## config.mk

```make
export PLATFORM = ihp-sg13g2
export DESIGN_NAME = up_counter_mod
export DESIGN_NICKNAME = d
export VERILOG_FILES = /design/src/rtl/up_counter_mod.sv
export SDC_FILE = /design/constraint.sdc
export NUM_CORES = 1
export LEC_CHECK = 0
export BUFFER_PORTS_ARGS = -buffer_cell sg13g2_buf_1
export CAP_MARGIN = 40
export CORE_AREA = 25 25 88 91
export DETAILED_ROUTE_END_ITERATION = 8
export DIE_AREA = 0 0 113 116
export GPL_TIMING_DRIVEN = 1
export PLACE_DENSITY = 0.41
export RECOVER_POWER = 50
export SYNTH_ARGS = -nofsm -noshare
export SYNTH_HDL_FRONTEND = slang
export SYNTH_SLANG_ARGS = --single-unit
```

## constraint.sdc

```tcl
create_clock -name clk -period 2.1 [get_ports clk]
set_input_delay 0 -clock clk [delete_from_list [all_inputs] [get_ports clk]]
set_output_delay 0 -clock clk [all_outputs]
set_load 0.03 [all_outputs]
```

## src/rtl/up_counter_mod.sv

```systemverilog
// Modulo-MODULUS up counter behind an enable prescaler, with synchronous clear/load,
// a combinational terminal count for cascading, a registered carry pulse and a sticky overflow.
module up_counter_mod #(
  parameter int              WIDTH    = 4,
  parameter longint unsigned MODULUS  = 16,
  parameter int              PRESCALE = 1
) (
  input  logic             clk,
  input  logic             reset,
  input  logic             en,
  input  logic             clear,
  input  logic             load,
  input  logic [WIDTH-1:0] load_val,
  output logic [WIDTH-1:0] counter,
  output logic             tc,
  output logic             carry_out,
  output logic             overflow
);

  localparam int             PW   = (PRESCALE > 1) ? $clog2(PRESCALE) : 1;
  localparam logic [PW-1:0]  PMAX = PW'(PRESCALE - 1);
  localparam logic [WIDTH-1:0] MAXV = WIDTH'(MODULUS - 64'd1);

  if (MODULUS < 2 || MODULUS > (64'd1 << WIDTH) || PRESCALE < 1 ||
      WIDTH < 1 || WIDTH > 32 || PRESCALE > 65536) begin : g_param_err
    $fatal(1, "up_counter_mod: illegal WIDTH/MODULUS/PRESCALE combination");
  end

  logic [PW-1:0] presc;
  logic          step;
  logic          at_max;

  // With PRESCALE=1 the prescaler is pinned at 0 == PMAX, so step collapses to en.
  assign step   = en && (presc == PMAX);
  assign at_max = (counter == MAXV);
  // Exposed before the edge so a downstream stage can use it directly as its enable.
  assign tc     = step && at_max && !clear && !load;

  always_ff @(posedge clk or posedge reset) begin
    if (reset) begin
      counter   <= '0;
      presc     <= '0;
      carry_out <= 1'b0;
      overflow  <= 1'b0;
    end else if (clear) begin
      counter   <= '0;
      presc     <= '0;
      carry_out <= 1'b0;
      overflow  <= 1'b0;
    end else if (load) begin
      // Out-of-range load values saturate so the counter never leaves 0..MODULUS-1.
      counter   <= (load_val > MAXV) ? MAXV : load_val;
      presc     <= '0;
      carry_out <= 1'b0;
    end else if (step) begin
      presc <= '0;
      if (at_max) begin
        counter   <= '0;
        carry_out <= 1'b1;
        overflow  <= 1'b1;
      end else begin
        counter   <= counter + WIDTH'(1);
        carry_out <= 1'b0;
      end
    end else if (en) begin
      presc     <= presc + PW'(1);
      carry_out <= 1'b0;
    end else begin
      carry_out <= 1'b0;
    end
  end

endmodule
```

# Word level (Yosys, flattened, before mapping)
# Index checks and enable logic that the tools add are counted.
[totals]
ff_bits = 7
wordCells = 36
[classes]
n_addsub = 2
n_eq_ne = 2
muxes = 16
n_bitwise = 1
n_reduce_logical = 11
[op_table]
columns = ["operator", "n"]
rows = [
  ["4-bit two-way mux", 4],
  ["1-bit two-way mux", 12],
  ["4-bit by 1-bit adder with 4-bit output (second input constant)", 1],
  ["4-bit equality test (second input constant)", 1],
  ["1-bit logical AND", 4],
  ["2-bit nonzero test", 2],
  ["4-bit nonzero test", 1],
  ["3-bit AND reduction", 1],
  ["3-bit nonzero test", 1],
  ["1-bit zero test", 2],
  ["2-bit != test (second input constant)", 1],
  ["1-bit adder (second input constant)", 1],
  ["1-bit NOT", 1],
]

# Logic depth before layout (Yosys ltp)
# Gate-level depths: netlist (run 1).
[depth]
depth_word = 5
depth_mapped = 4
mapped_depth_nobuf = 4

# Worst setup path before layout (run 1)
# Ideal clock, no wire load.
[synth_path]
kind = "register to register"
from = "register counter[0]"
to = "register carry_out"
setup_ns = 0.158
arrival_ns = 0.756
path_slack_ns = 1.186
path_stages_with_launch = 4
path_buffers = 0
synth_period_minus_slack_ns = 0.914
path_cell_list = "dfrbpq_1 > nand3_1 > nor2_2 > and4_1"
[synth_between]
elab_chain_len = 5
[synth_rtl]
columns = ["element", "line_no", "rtl"]
rows = [
  ["start: declaration", "14", "output logic [WIDTH-1:0] counter,"],
  ["start signal: assignment", "52", "counter <= (load_val > MAXV) ? MAXV : load_val;"],
  ["start signal: assignment", "62", "counter <= counter + WIDTH'(1);"],
  ["4-bit equality test", "35", "assign at_max = (counter == MAXV);"],
  ["1-bit two-way mux", "57", "if (at_max) begin"],
  ["1-bit two-way mux", "55", "end else if (step) begin"],
  ["1-bit two-way mux", "50", "end else if (load) begin"],
  ["1-bit two-way mux", "45", "end else if (clear) begin"],
  ["end signal: assignment", "48", "carry_out <= 1'b0;"],
  ["end signal: assignment", "54", "carry_out <= 1'b0;"],
  ["end signal: assignment", "59", "carry_out <= 1'b1;"],
  ["end: declaration", "16", "output logic carry_out,"],
]
# Every way passes these cells.
# A chain may end at the register's enable or synchronous reset.

# Worst setup path in the final report (run 1)
[layout_path]
from = "register counter[0]"
to = "output port tc"
[layout_between]
elab_chain_len = 4
[layout_rtl]
columns = ["element", "line_no", "rtl"]
rows = [
  ["4-bit equality test", "35", ""],
  ["1-bit logical AND (3 in a row)", "37", "assign tc = step && at_max && !clear && !load;"],
  ["end: declaration", "15", "output logic tc,"],
]
# Every way passes these cells.

==> out/results.txt, run 1 <==
CP Data Required Time = 2.10 ns
Metal4 WL post-DR = 7 um
Top cell type's share of synthesized area = 55.75%
Core area = 4010 um2
Routed vias = 281
DRT Wirelength = 1.472 mm
H-Tree Depth = 1
TNS Setup = 0 ns
Avg Cell Area, Syn = 17.57 um2
Slowest stage cell on the critical path = dfrbpq_1
CP peak stage delay = 0.23 ns
Antenna cells = 0
Run status = completed
Detail Placement HPWL = 1.234 mm
First-pass DRT Iterations = 2
Fillers = 306
Mux contribution to synthesized area = 0%
Chip Width = 113 um
Synth area leaders = dfrbpq_1, a21oi_1, xnor2_1, nand2_1, inv_1
Routability cong. = 0.4713
Post_cts resized = 0
Grt ovf = 0
Tcrit/Tclk final = 44.51%
Num CTS Buffers = 3
Die area = 13110 um2
Final setup vio count = 0
Number of DRC markers in iteration 0 = 26
Root Buffer = buf_2
Pint = 0.0002241 W
YS warnings = 1
Most common cell after layout, fill and taps aside = buf_1
DR WL Metal3 = 598 um
Final setup skew = 0.001497 ns
Pins over their fanout limit = 0
DRC = 0
Critical path class = register to output port
Sequential power share = 68.5%
Slew headroom = 91.70%
N_taps = 0
CP Capture Type = output port
Post-Synthesis Cells = 35
Post-synthesis simple-gate area fraction = 20.94%
CP max FO = 5
Cell-by-cell listing of the critical path = nand3_1 > nor2_2 > and4_1 > buf_1
Crit path launch type = register
Post-DR vias/cell = 5.204
Largest family of logic cells by synthesized area = simple AND/OR/NAND/NOR gates
Final nets = 64
Clk buf depth = 2
Post-CTS Repair Setup Buffers = 0
Clk slew on worst S/H paths = 0.05 ns
First-pass GRT wire length = 2.174 mm
Metal2 Routed Length = 866 um
Final hold vios = 0
Top Family by Delay on Critical Path = simple AND/OR/NAND/NOR gates
Clk sinks = 7
Tmin final = 0.9347 ns
NetSw = 0.00005152 W
Initial antenna violation count = 0
Register area = 342.9 um2
Largest net degree at the start of global routing = 8
Leading area contributor after synthesis = dfrbpq_1
IO Count = 16
Row cnt = 17
Synthesized net count = 44
CTS tree = done
Vias in the first global route = 306
Multi-input gate area = 250.4 um2
Worst skew pair latency = 0.15 ns
Area Overhead vs Synth = 23.01%
Share of the core filled with cells = 18.87%
Antenna violation net count after detailed routing = 0
Die height = 116 um
Cell variety after synth = 16
XOR/XNOR Fraction of Synth Area = 9.440%
Initial Util = 15.34%
Fin. max-slew vios = 0
Switching share of power = 18.68%
Max_cap viols = 0
Overall Global Routing Usage = 1.683%
Mapped cell area = 615.1 um2
Max Fclk = 1.070 GHz
Worst Tran Pin Value = 0.2081 ns
PortBufs = 15
Highest-count cells in the layout ignoring fill and taps = buf_1, dfrbpq_1, inv_1, a21oi_1, nand2_1
Hold buffers post-CTS = 0
Clock share of power = 22.4%
Post-synthesis sequential area ratio = 55.75%
Pwr per Cell Area = 364.6 nW/um2
RSZ-0062 raised after global routing = false
VDD IR max = 0.6488 mV
Share of cells above drive strength 1 = 9.259%
Compound-Gate Fraction of Synth Area = 10.32%
CP arrival = 0.93 ns
Combinational Power Share = 9.1%
Worst hold path type = input port to register
Min Hold Slack = 0.01661 ns
Routed len/inst = 27.26 um
Buf/Inv on CP = 1
#FFs+latches synth = 7
LEAKAGE = 201.8 nW
## tightest hold or removal path: stages
cell and delay [ns]:
buf_1 0.05, nand2_1 0.04, a21oi_1 0.05
## worst paths after layout
kind / endpoint / depth (start not counted) / from / slack (ns)
setup / recovery: tc / 4 / counter[0] / 1.17
hold / removal: counter[0] / 3 / load_val[0] / 0.02
setup reg to reg: counter[3] / 4 / counter[0] / 1.35
hold reg to reg: overflow / 2 / overflow / 0.29
max in group asynchronous: carry_out / 2 / reset / 1.86
min in group asynchronous: counter[1] / 2 / reset / 0.22
## cells by family after synthesis
kind of cell | after synthesis
flops | 7
buf+inv | 4
xor+xnor | 4
compound gates | 7
simple gates | 13
## registers in the layout, indices dropped and copies added, names as in the netlist
signal,count
counter,4
carry_out,1
overflow,1
presc,1
## per-layer routing
metal | vias to the layer above | part of all wire [%] | GRT usage (%)
Metal5 | - | 0 | 0
Metal1 | 163 | - | -
Metal4 | 0 | 0.48 | 0
Metal3 | 2 | 41 | 2.604
Metal2 | 116 | 59 | 4.290
## power by group through the flow
stage                     Combinational [W]   Clock, W  Sequential (W)
after CTS                         0.0000262  0.0000645        0.000189
after floorplan                   0.0000102          0        0.000196
after detailed placement          0.0000261          0        0.000191
final                             0.0000252  0.0000618        0.000189
after global routing              0.0000285  0.0000707        0.000189
after global placement            0.0000261          0        0.000191
## metrics by stage
stage	worst slack, ns	instance area (um2)	instances	total power [W]
floorplan	1.186	615.1	35	0.0002060
global placement	1.355	723.9	50	0.0002173
detailed placement	1.336	723.9	50	0.0002175
CTS	1.145	756.6	54	0.0002795
global route	1.086	756.6	54	0.0002880
finish	1.165	756.6	54	0.0002759
## synthesized netlist by cell type
cell type  number
nand3_1         1
dfrbpq_1        7
xnor2_1         3
xor2_1          1
nor2_2          1
a21oi_1         5
nor2_1          1
nand2b_2        1
and4_1          1
nand2_1         4
nor4_1          1
nor2b_1         1
inv_1           4
o21ai_1         2
nand4_1         1
nand3b_1        1
## layout make-up
cell class | instances | area share, %
clock buffer | 3 | 3.597
timing repair buffer | 15 | 14.39
sequential | 7 | 45.32
clock inverter | 1 | 0.7194
multi-input combinational | 24 | 33.09
inverter | 4 | 2.878
No activity file was read; power rests on OpenSTA's default activity.
==> inputs of run 2 (changes only) <==
Settings changed: ABC_AREA set to 1, PLACE_DENSITY 0.41 to 0.43.
Clock period 2.1 ns to 0.8 ns, I/O delays scaled along.
==> out/results.txt, run 2 <==
Share of the core filled with cells = 22.22%
Top cell type's share of synthesized area = 52.07%
Pins over their fanout limit = 0
Final setup vio count = 0
Final non-filler cell total = 73
Post-route cell area = 890.9 um2
Grt ovf = 0
Most common cell after layout, fill and taps aside = buf_1
Fillers = 302
Pwr per Cell Area = 873.0 nW/um2
Buf/Inv on CP = 3
Max reg flops = 4
Crit path launch type = register
H-Tree Depth = 1
Avg Cell Area, Syn = 14.32 um2
NetSw = 0.0001578 W
Num CTS Buffers = 3
Clk buf depth = 2
CTS tree = done
Root Buffer = buf_2
R2R Path Start = counter[1]
CP Data Required Time = 0.80 ns
Cell-by-cell listing of the critical path = nand4_1 > inv_1 > nand3_1 > inv_2 > buf_8
Worst Tran Pin Value = 0.2021 ns
Core area = 4010 um2
Initial Util = 16.43%
Top_reg_cell synth = dfrbpq_1
Row cnt = 17
Routed len/inst = 21.58 um
LEAKAGE = 194.8 nW
VDD IR max = 9.797 mV
DRC = 0
Clock share of power = 20.3%
Post-DR vias/cell = 4.781
First-pass DRT Iterations = 2
Clk sinks = 7
Share of cells above drive strength 1 = 17.81%
Max Fclk = 1.307 GHz
Chip Width = 113 um
#FFs+latches synth = 7
Total Power = 0.0007777 W
Worst Reg-to-Reg Cells = 5
Routability cong. = 0.4773
Sequential power share = 65.2%
Synthesized net count = 55
Largest net degree at the start of global routing = 8
Fin. max-slew vios = 0
CP peak stage delay = 0.19 ns
Slew headroom = 91.94%
Antenna cells = 0
Min-delay src = clear
Antenna violation net count after detailed routing = 0
WHS Path Cells = 2
Worst Setup SP = counter[0]
Critical path class = register to output port
Die height = 116 um
First-pass GRT wire length = 2.397 mm
YS warnings = 1
CP Capture Type = output port
Min Hold Slack = 0.02125 ns
Post-Synthesis Cells = 46
Slowest stage cell on the critical path = dfrbpq_2
Combinational Power Share = 14.6%
Max_cap viols = 0
Number of DRC markers in iteration 0 = 16
Synth area leaders = dfrbpq_1, inv_1, a21oi_1, nand3_1, nand2_1
Clk slew on worst S/H paths = 0.05 ns
Overall Global Routing Usage = 1.800%
Final nets = 83
Initial antenna violation count = 0
RSZ-0062 raised after global routing = true
Leading area contributor after synthesis = dfrbpq_1
CP max FO = 2
CP arrival = 0.77 ns
Routed vias = 349
Die area = 13110 um2
Tmin final = 0.7653 ns
Detail Placement HPWL = 1.301 mm
Top Family by Delay on Critical Path = simple AND/OR/NAND/NOR gates
Highest-count cells in the layout ignoring fill and taps = buf_1, inv_1, nand3_1, a21oi_1
Reg with most FFs = counter
Vias in the first global route = 384
Area Overhead vs Synth = 35.26%
DP Cell Count = 63
Final setup skew = 0.002050 ns
Most frequent cell after synthesis = inv_1
Tcrit/Tclk final = 95.66%
Worst hold path type = input port to register
Mapped cell area = 658.6 um2
Post-synthesis sequential area ratio = 52.07%
PortBufs = 15
Synth cell count leaders = inv_1, dfrbpq_1, a21oi_1, nand3_1
Placed Area = 787.5 um2
Switching share of power = 20.29%
Cell variety after synth = 15
Run status = completed
Final hold vios = 0
Pint = 0.0006197 W
DRT Wirelength = 1.575 mm
N_taps = 0
IO Count = 16
Worst skew pair latency = 0.15 ns
Worst path depth = 5
## run 2: routing by layer
metal / part of all wire [%] / GRT usage, % / vias up / routed length, um
Metal5: 0 / 0 / - / 0
Metal4: 0.32 / 0 / 0 / 5
Metal3: 45 / 3.135 / 2 / 716
Metal2: 54 / 4.149 / 141 / 854
Metal1: - / - / 206 / -
## run 2: layout make-up
class	count	area, um2	area share (%)
Inverter	11	65.32	7.332
Timing Repair Buffer	23	192.3	21.59
Sequential cell	7	348.4	39.10
Multi-Input combinational cell	28	252.2	28.31
Clock buffer	3	27.22	3.055
Clock inverter	1	5.443	0.6110
## run 2: repair_timing
item / 4_1_cts / 5_1_grt
hold buffers: 1 / 0
setup buffers: 4 / 1
resized for setup: 4 / 0
endpoints found under the hold margin: 1 / 0
pin swaps: 1 / 2
endpoints found under the setup margin: 1 / 2
## run 2: cells by family (layout without fill, tap and decap cells)
| kind of cell | count (synthesis) | in the layout | share of synthesized area, % |
|---|---|---|---|
| simple gates | 20 | 20 | 26.72 |
| compound gates | 8 | 8 | 11.56 |
| buf+inv | 11 | 38 | 9.643 |
| flops | 7 | 7 | 52.07 |
## run 2: power groups by stage
stage	combinational, W	clock, W	sequential [W]
after floorplan	0.0000398	0	0.000538
after global placement	0.0000996	0	0.000519
after detailed placement	0.0000978	0	0.000520
after CTS	0.000116	0.000167	0.000507
after global routing	0.000130	0.000184	0.000507
final	0.000113	0.000157	0.000507
## run 2: worst paths after layout
kind / slack (ns) / end
worst max-delay path: 0.03 / tc
worst min-delay path: 0.02 / overflow
worst max register to register: 0.06 / counter[3]
worst min register to register: 0.29 / presc
max in group asynchronous: 0.57 / counter[3]
min in group asynchronous: 0.21 / counter[2]
## run 2: metrics by stage
step	worst slack, ns	TNS [ns]
finish	0.03474	0
global route	-0.04568	-0.05608
CTS	0.007833	0
detailed placement	0.09145	0
global placement	0.1062	0
floorplan	0.007750	0
==> inputs of run 3 (changes only) <==
Settings changed: CTS_BUF_LIST set to sg13g2_buf_4 sg13g2_buf_8, CTS_CLUSTER_DIAMETER set to 100.
==> out/results.txt, run 3 (same netlist as run 2, synthesis figures left out) <==
Run status = completed
Placed Area = 787.5 um2
Clk buf depth = 2
Slowest stage cell on the critical path = dfrbpq_2
First-pass DRT Iterations = 2
First-pass GRT wire length = 2.383 mm
Max_cap viols = 0
Critical path class = register to output port
Final nets = 83
H-Tree Depth = 1
Pwr per Cell Area = 932.9 nW/um2
Max reg flops = 4
Clk sinks = 7
CP arrival = 0.78 ns
Antenna violation net count after detailed routing = 0
Number of DRC markers in iteration 0 = 4
Die area = 13110 um2
Total Power = 0.0008464 W
RSZ-0062 raised after global routing = true
Root Buffer = buf_4
Die height = 116 um
Highest-count cells in the layout ignoring fill and taps = buf_1, inv_1, nand3_1, a21oi_1
LEAKAGE = 194.5 nW
Worst hold path type = input port to register
CP peak stage delay = 0.19 ns
Max Fclk = 1.285 GHz
Vias in the first global route = 381
Routability cong. = 0.4773
Detail Placement HPWL = 1.301 mm
Final setup vio count = 0
Final hold vios = 0
Largest net degree at the start of global routing = 8
Cell-by-cell listing of the critical path = nand4_1 > inv_1 > nand3_1 > inv_2 > buf_8
Routed len/inst = 21.66 um
Pint = 0.0006843 W
CTS tree = done
IO Count = 16
Final non-filler cell total = 73
Worst skew pair latency = 0.16 ns
Post-route cell area = 907.2 um2
Initial Util = 16.43%
Clock share of power = 26.5%
NetSw = 0.0001619 W
Overall Global Routing Usage = 1.793%
Antenna cells = 0
VDD IR max = 2.102 mV
N_taps = 0
Row cnt = 17
Crit path launch type = register
Fillers = 300
Area Overhead vs Synth = 37.74%
Reg2reg end = counter[3]
Routed vias = 354
Worst Reg-to-Reg Cells = 5
Reg with most FFs = counter
DRT Wirelength = 1.581 mm
CP Data Required Time = 0.80 ns
Metal4 WL post-DR = 5 um
Slew headroom = 91.94%
PortBufs = 15
Sequential power share = 60.2%
Num CTS Buffers = 3
Placement Setup Slack = 0.09145 ns
Final setup skew = 0.001207 ns
Combinational Power Share = 13.3%
Pins over their fanout limit = 0
Tcrit/Tclk final = 97.25%
Core area = 4010 um2
Final WS setup = 0.02203 ns
Buf/Inv on CP = 3
Most common cell after layout, fill and taps aside = buf_1
CP Capture Type = output port
Min-delay src = clear
Reg-to-reg slack, setup = 0.07 ns
CP max FO = 2
Chip Width = 113 um
WHS Path Cells = 2
DR WL Metal3 = 725 um
Tmin final = 0.7780 ns
Fin. max-slew vios = 0
Max layer used = Metal4
Grt ovf = 0
R2R Path Start = counter[0]
DP Cell Count = 63
Share of cells above drive strength 1 = 17.81%
Top Family by Delay on Critical Path = simple AND/OR/NAND/NOR gates
WHS Endpoint = overflow
DRC = 0
Initial antenna violation count = 0
Post-DR vias/cell = 4.849
Clk slew on worst S/H paths = 0.03 ns
Worst Tran Pin Value = 0.2021 ns
Metal2 Routed Length = 849 um
Switching share of power = 19.13%
run 3: power groups by stage:
stage | clock (W) | sequential [W] | combinational [W]
3_3_place_gp | 0 | 0.000519 | 0.0000996
2_1_floorplan | 0 | 0.000538 | 0.0000398
4_1_cts | 0.000234 | 0.000510 | 0.000112
5_1_grt | 0.000251 | 0.000510 | 0.000129
6_report | 0.000225 | 0.000509 | 0.000113
3_5_place_dp | 0 | 0.000520 | 0.0000978
run 3: timing repair:
action                                  CTS  global route
pin swaps                                 1             2
setup buffers                             3             2
hold buffers                              1             0
endpoints found under the hold margin     1             0
endpoints found under the setup margin    1             2
resized for setup                         4             0
run 3: routing by layer:
metal / up-vias / GRT usage [%]
Metal4: 0 / 0
Metal2: 145 / 4.114
Metal1: 207 / -
Metal5: - / 0
Metal3: 2 / 3.135
run 3: final cells by class:
class                           instances  area, um2  area share (%)
Inverter                               11      65.32           7.200
Sequential cell                         7      348.4           38.40
Multi-Input combinational cell         28      252.2           27.80
Timing Repair Buffer                   23      192.3           21.20
Clock buffer                            3      43.55           4.800
Clock inverter                          1      5.443          0.6000
run 3: how the worst max path moves through the flow:
stage                     startpoint        end  slack (ns)  cells past startpoint
after CTS                 counter[2]         tc       0.001                      5
after floorplan           counter[2]  carry_out       0.008                      4
final                     counter[0]         tc        0.02                      5
after global placement    counter[2]         tc        0.11                      5
after detailed placement  counter[0]         tc        0.09                      5
after global routing      counter[0]         tc       -0.05                      5
run 3: through the flow:
step	setup TNS [ns]	hold slack, ns	util, %
finish	0	0.01114	22.62
global route	-0.05081	0.01704	22.62
CTS	0	0.007362	22.26
detailed placement	0	0.1422	19.64
global placement	0	0.1367	19.64
floorplan	0	0.05814	-
run 3: worst register-to-register path, stage delays in order (launching register included):
cell and delay (ns):
dfrbpq_2 0.19, buf_1 0.11, nand3_1 0.11, nand2_1 0.06
nand3_1 0.08, a21oi_1 0.07
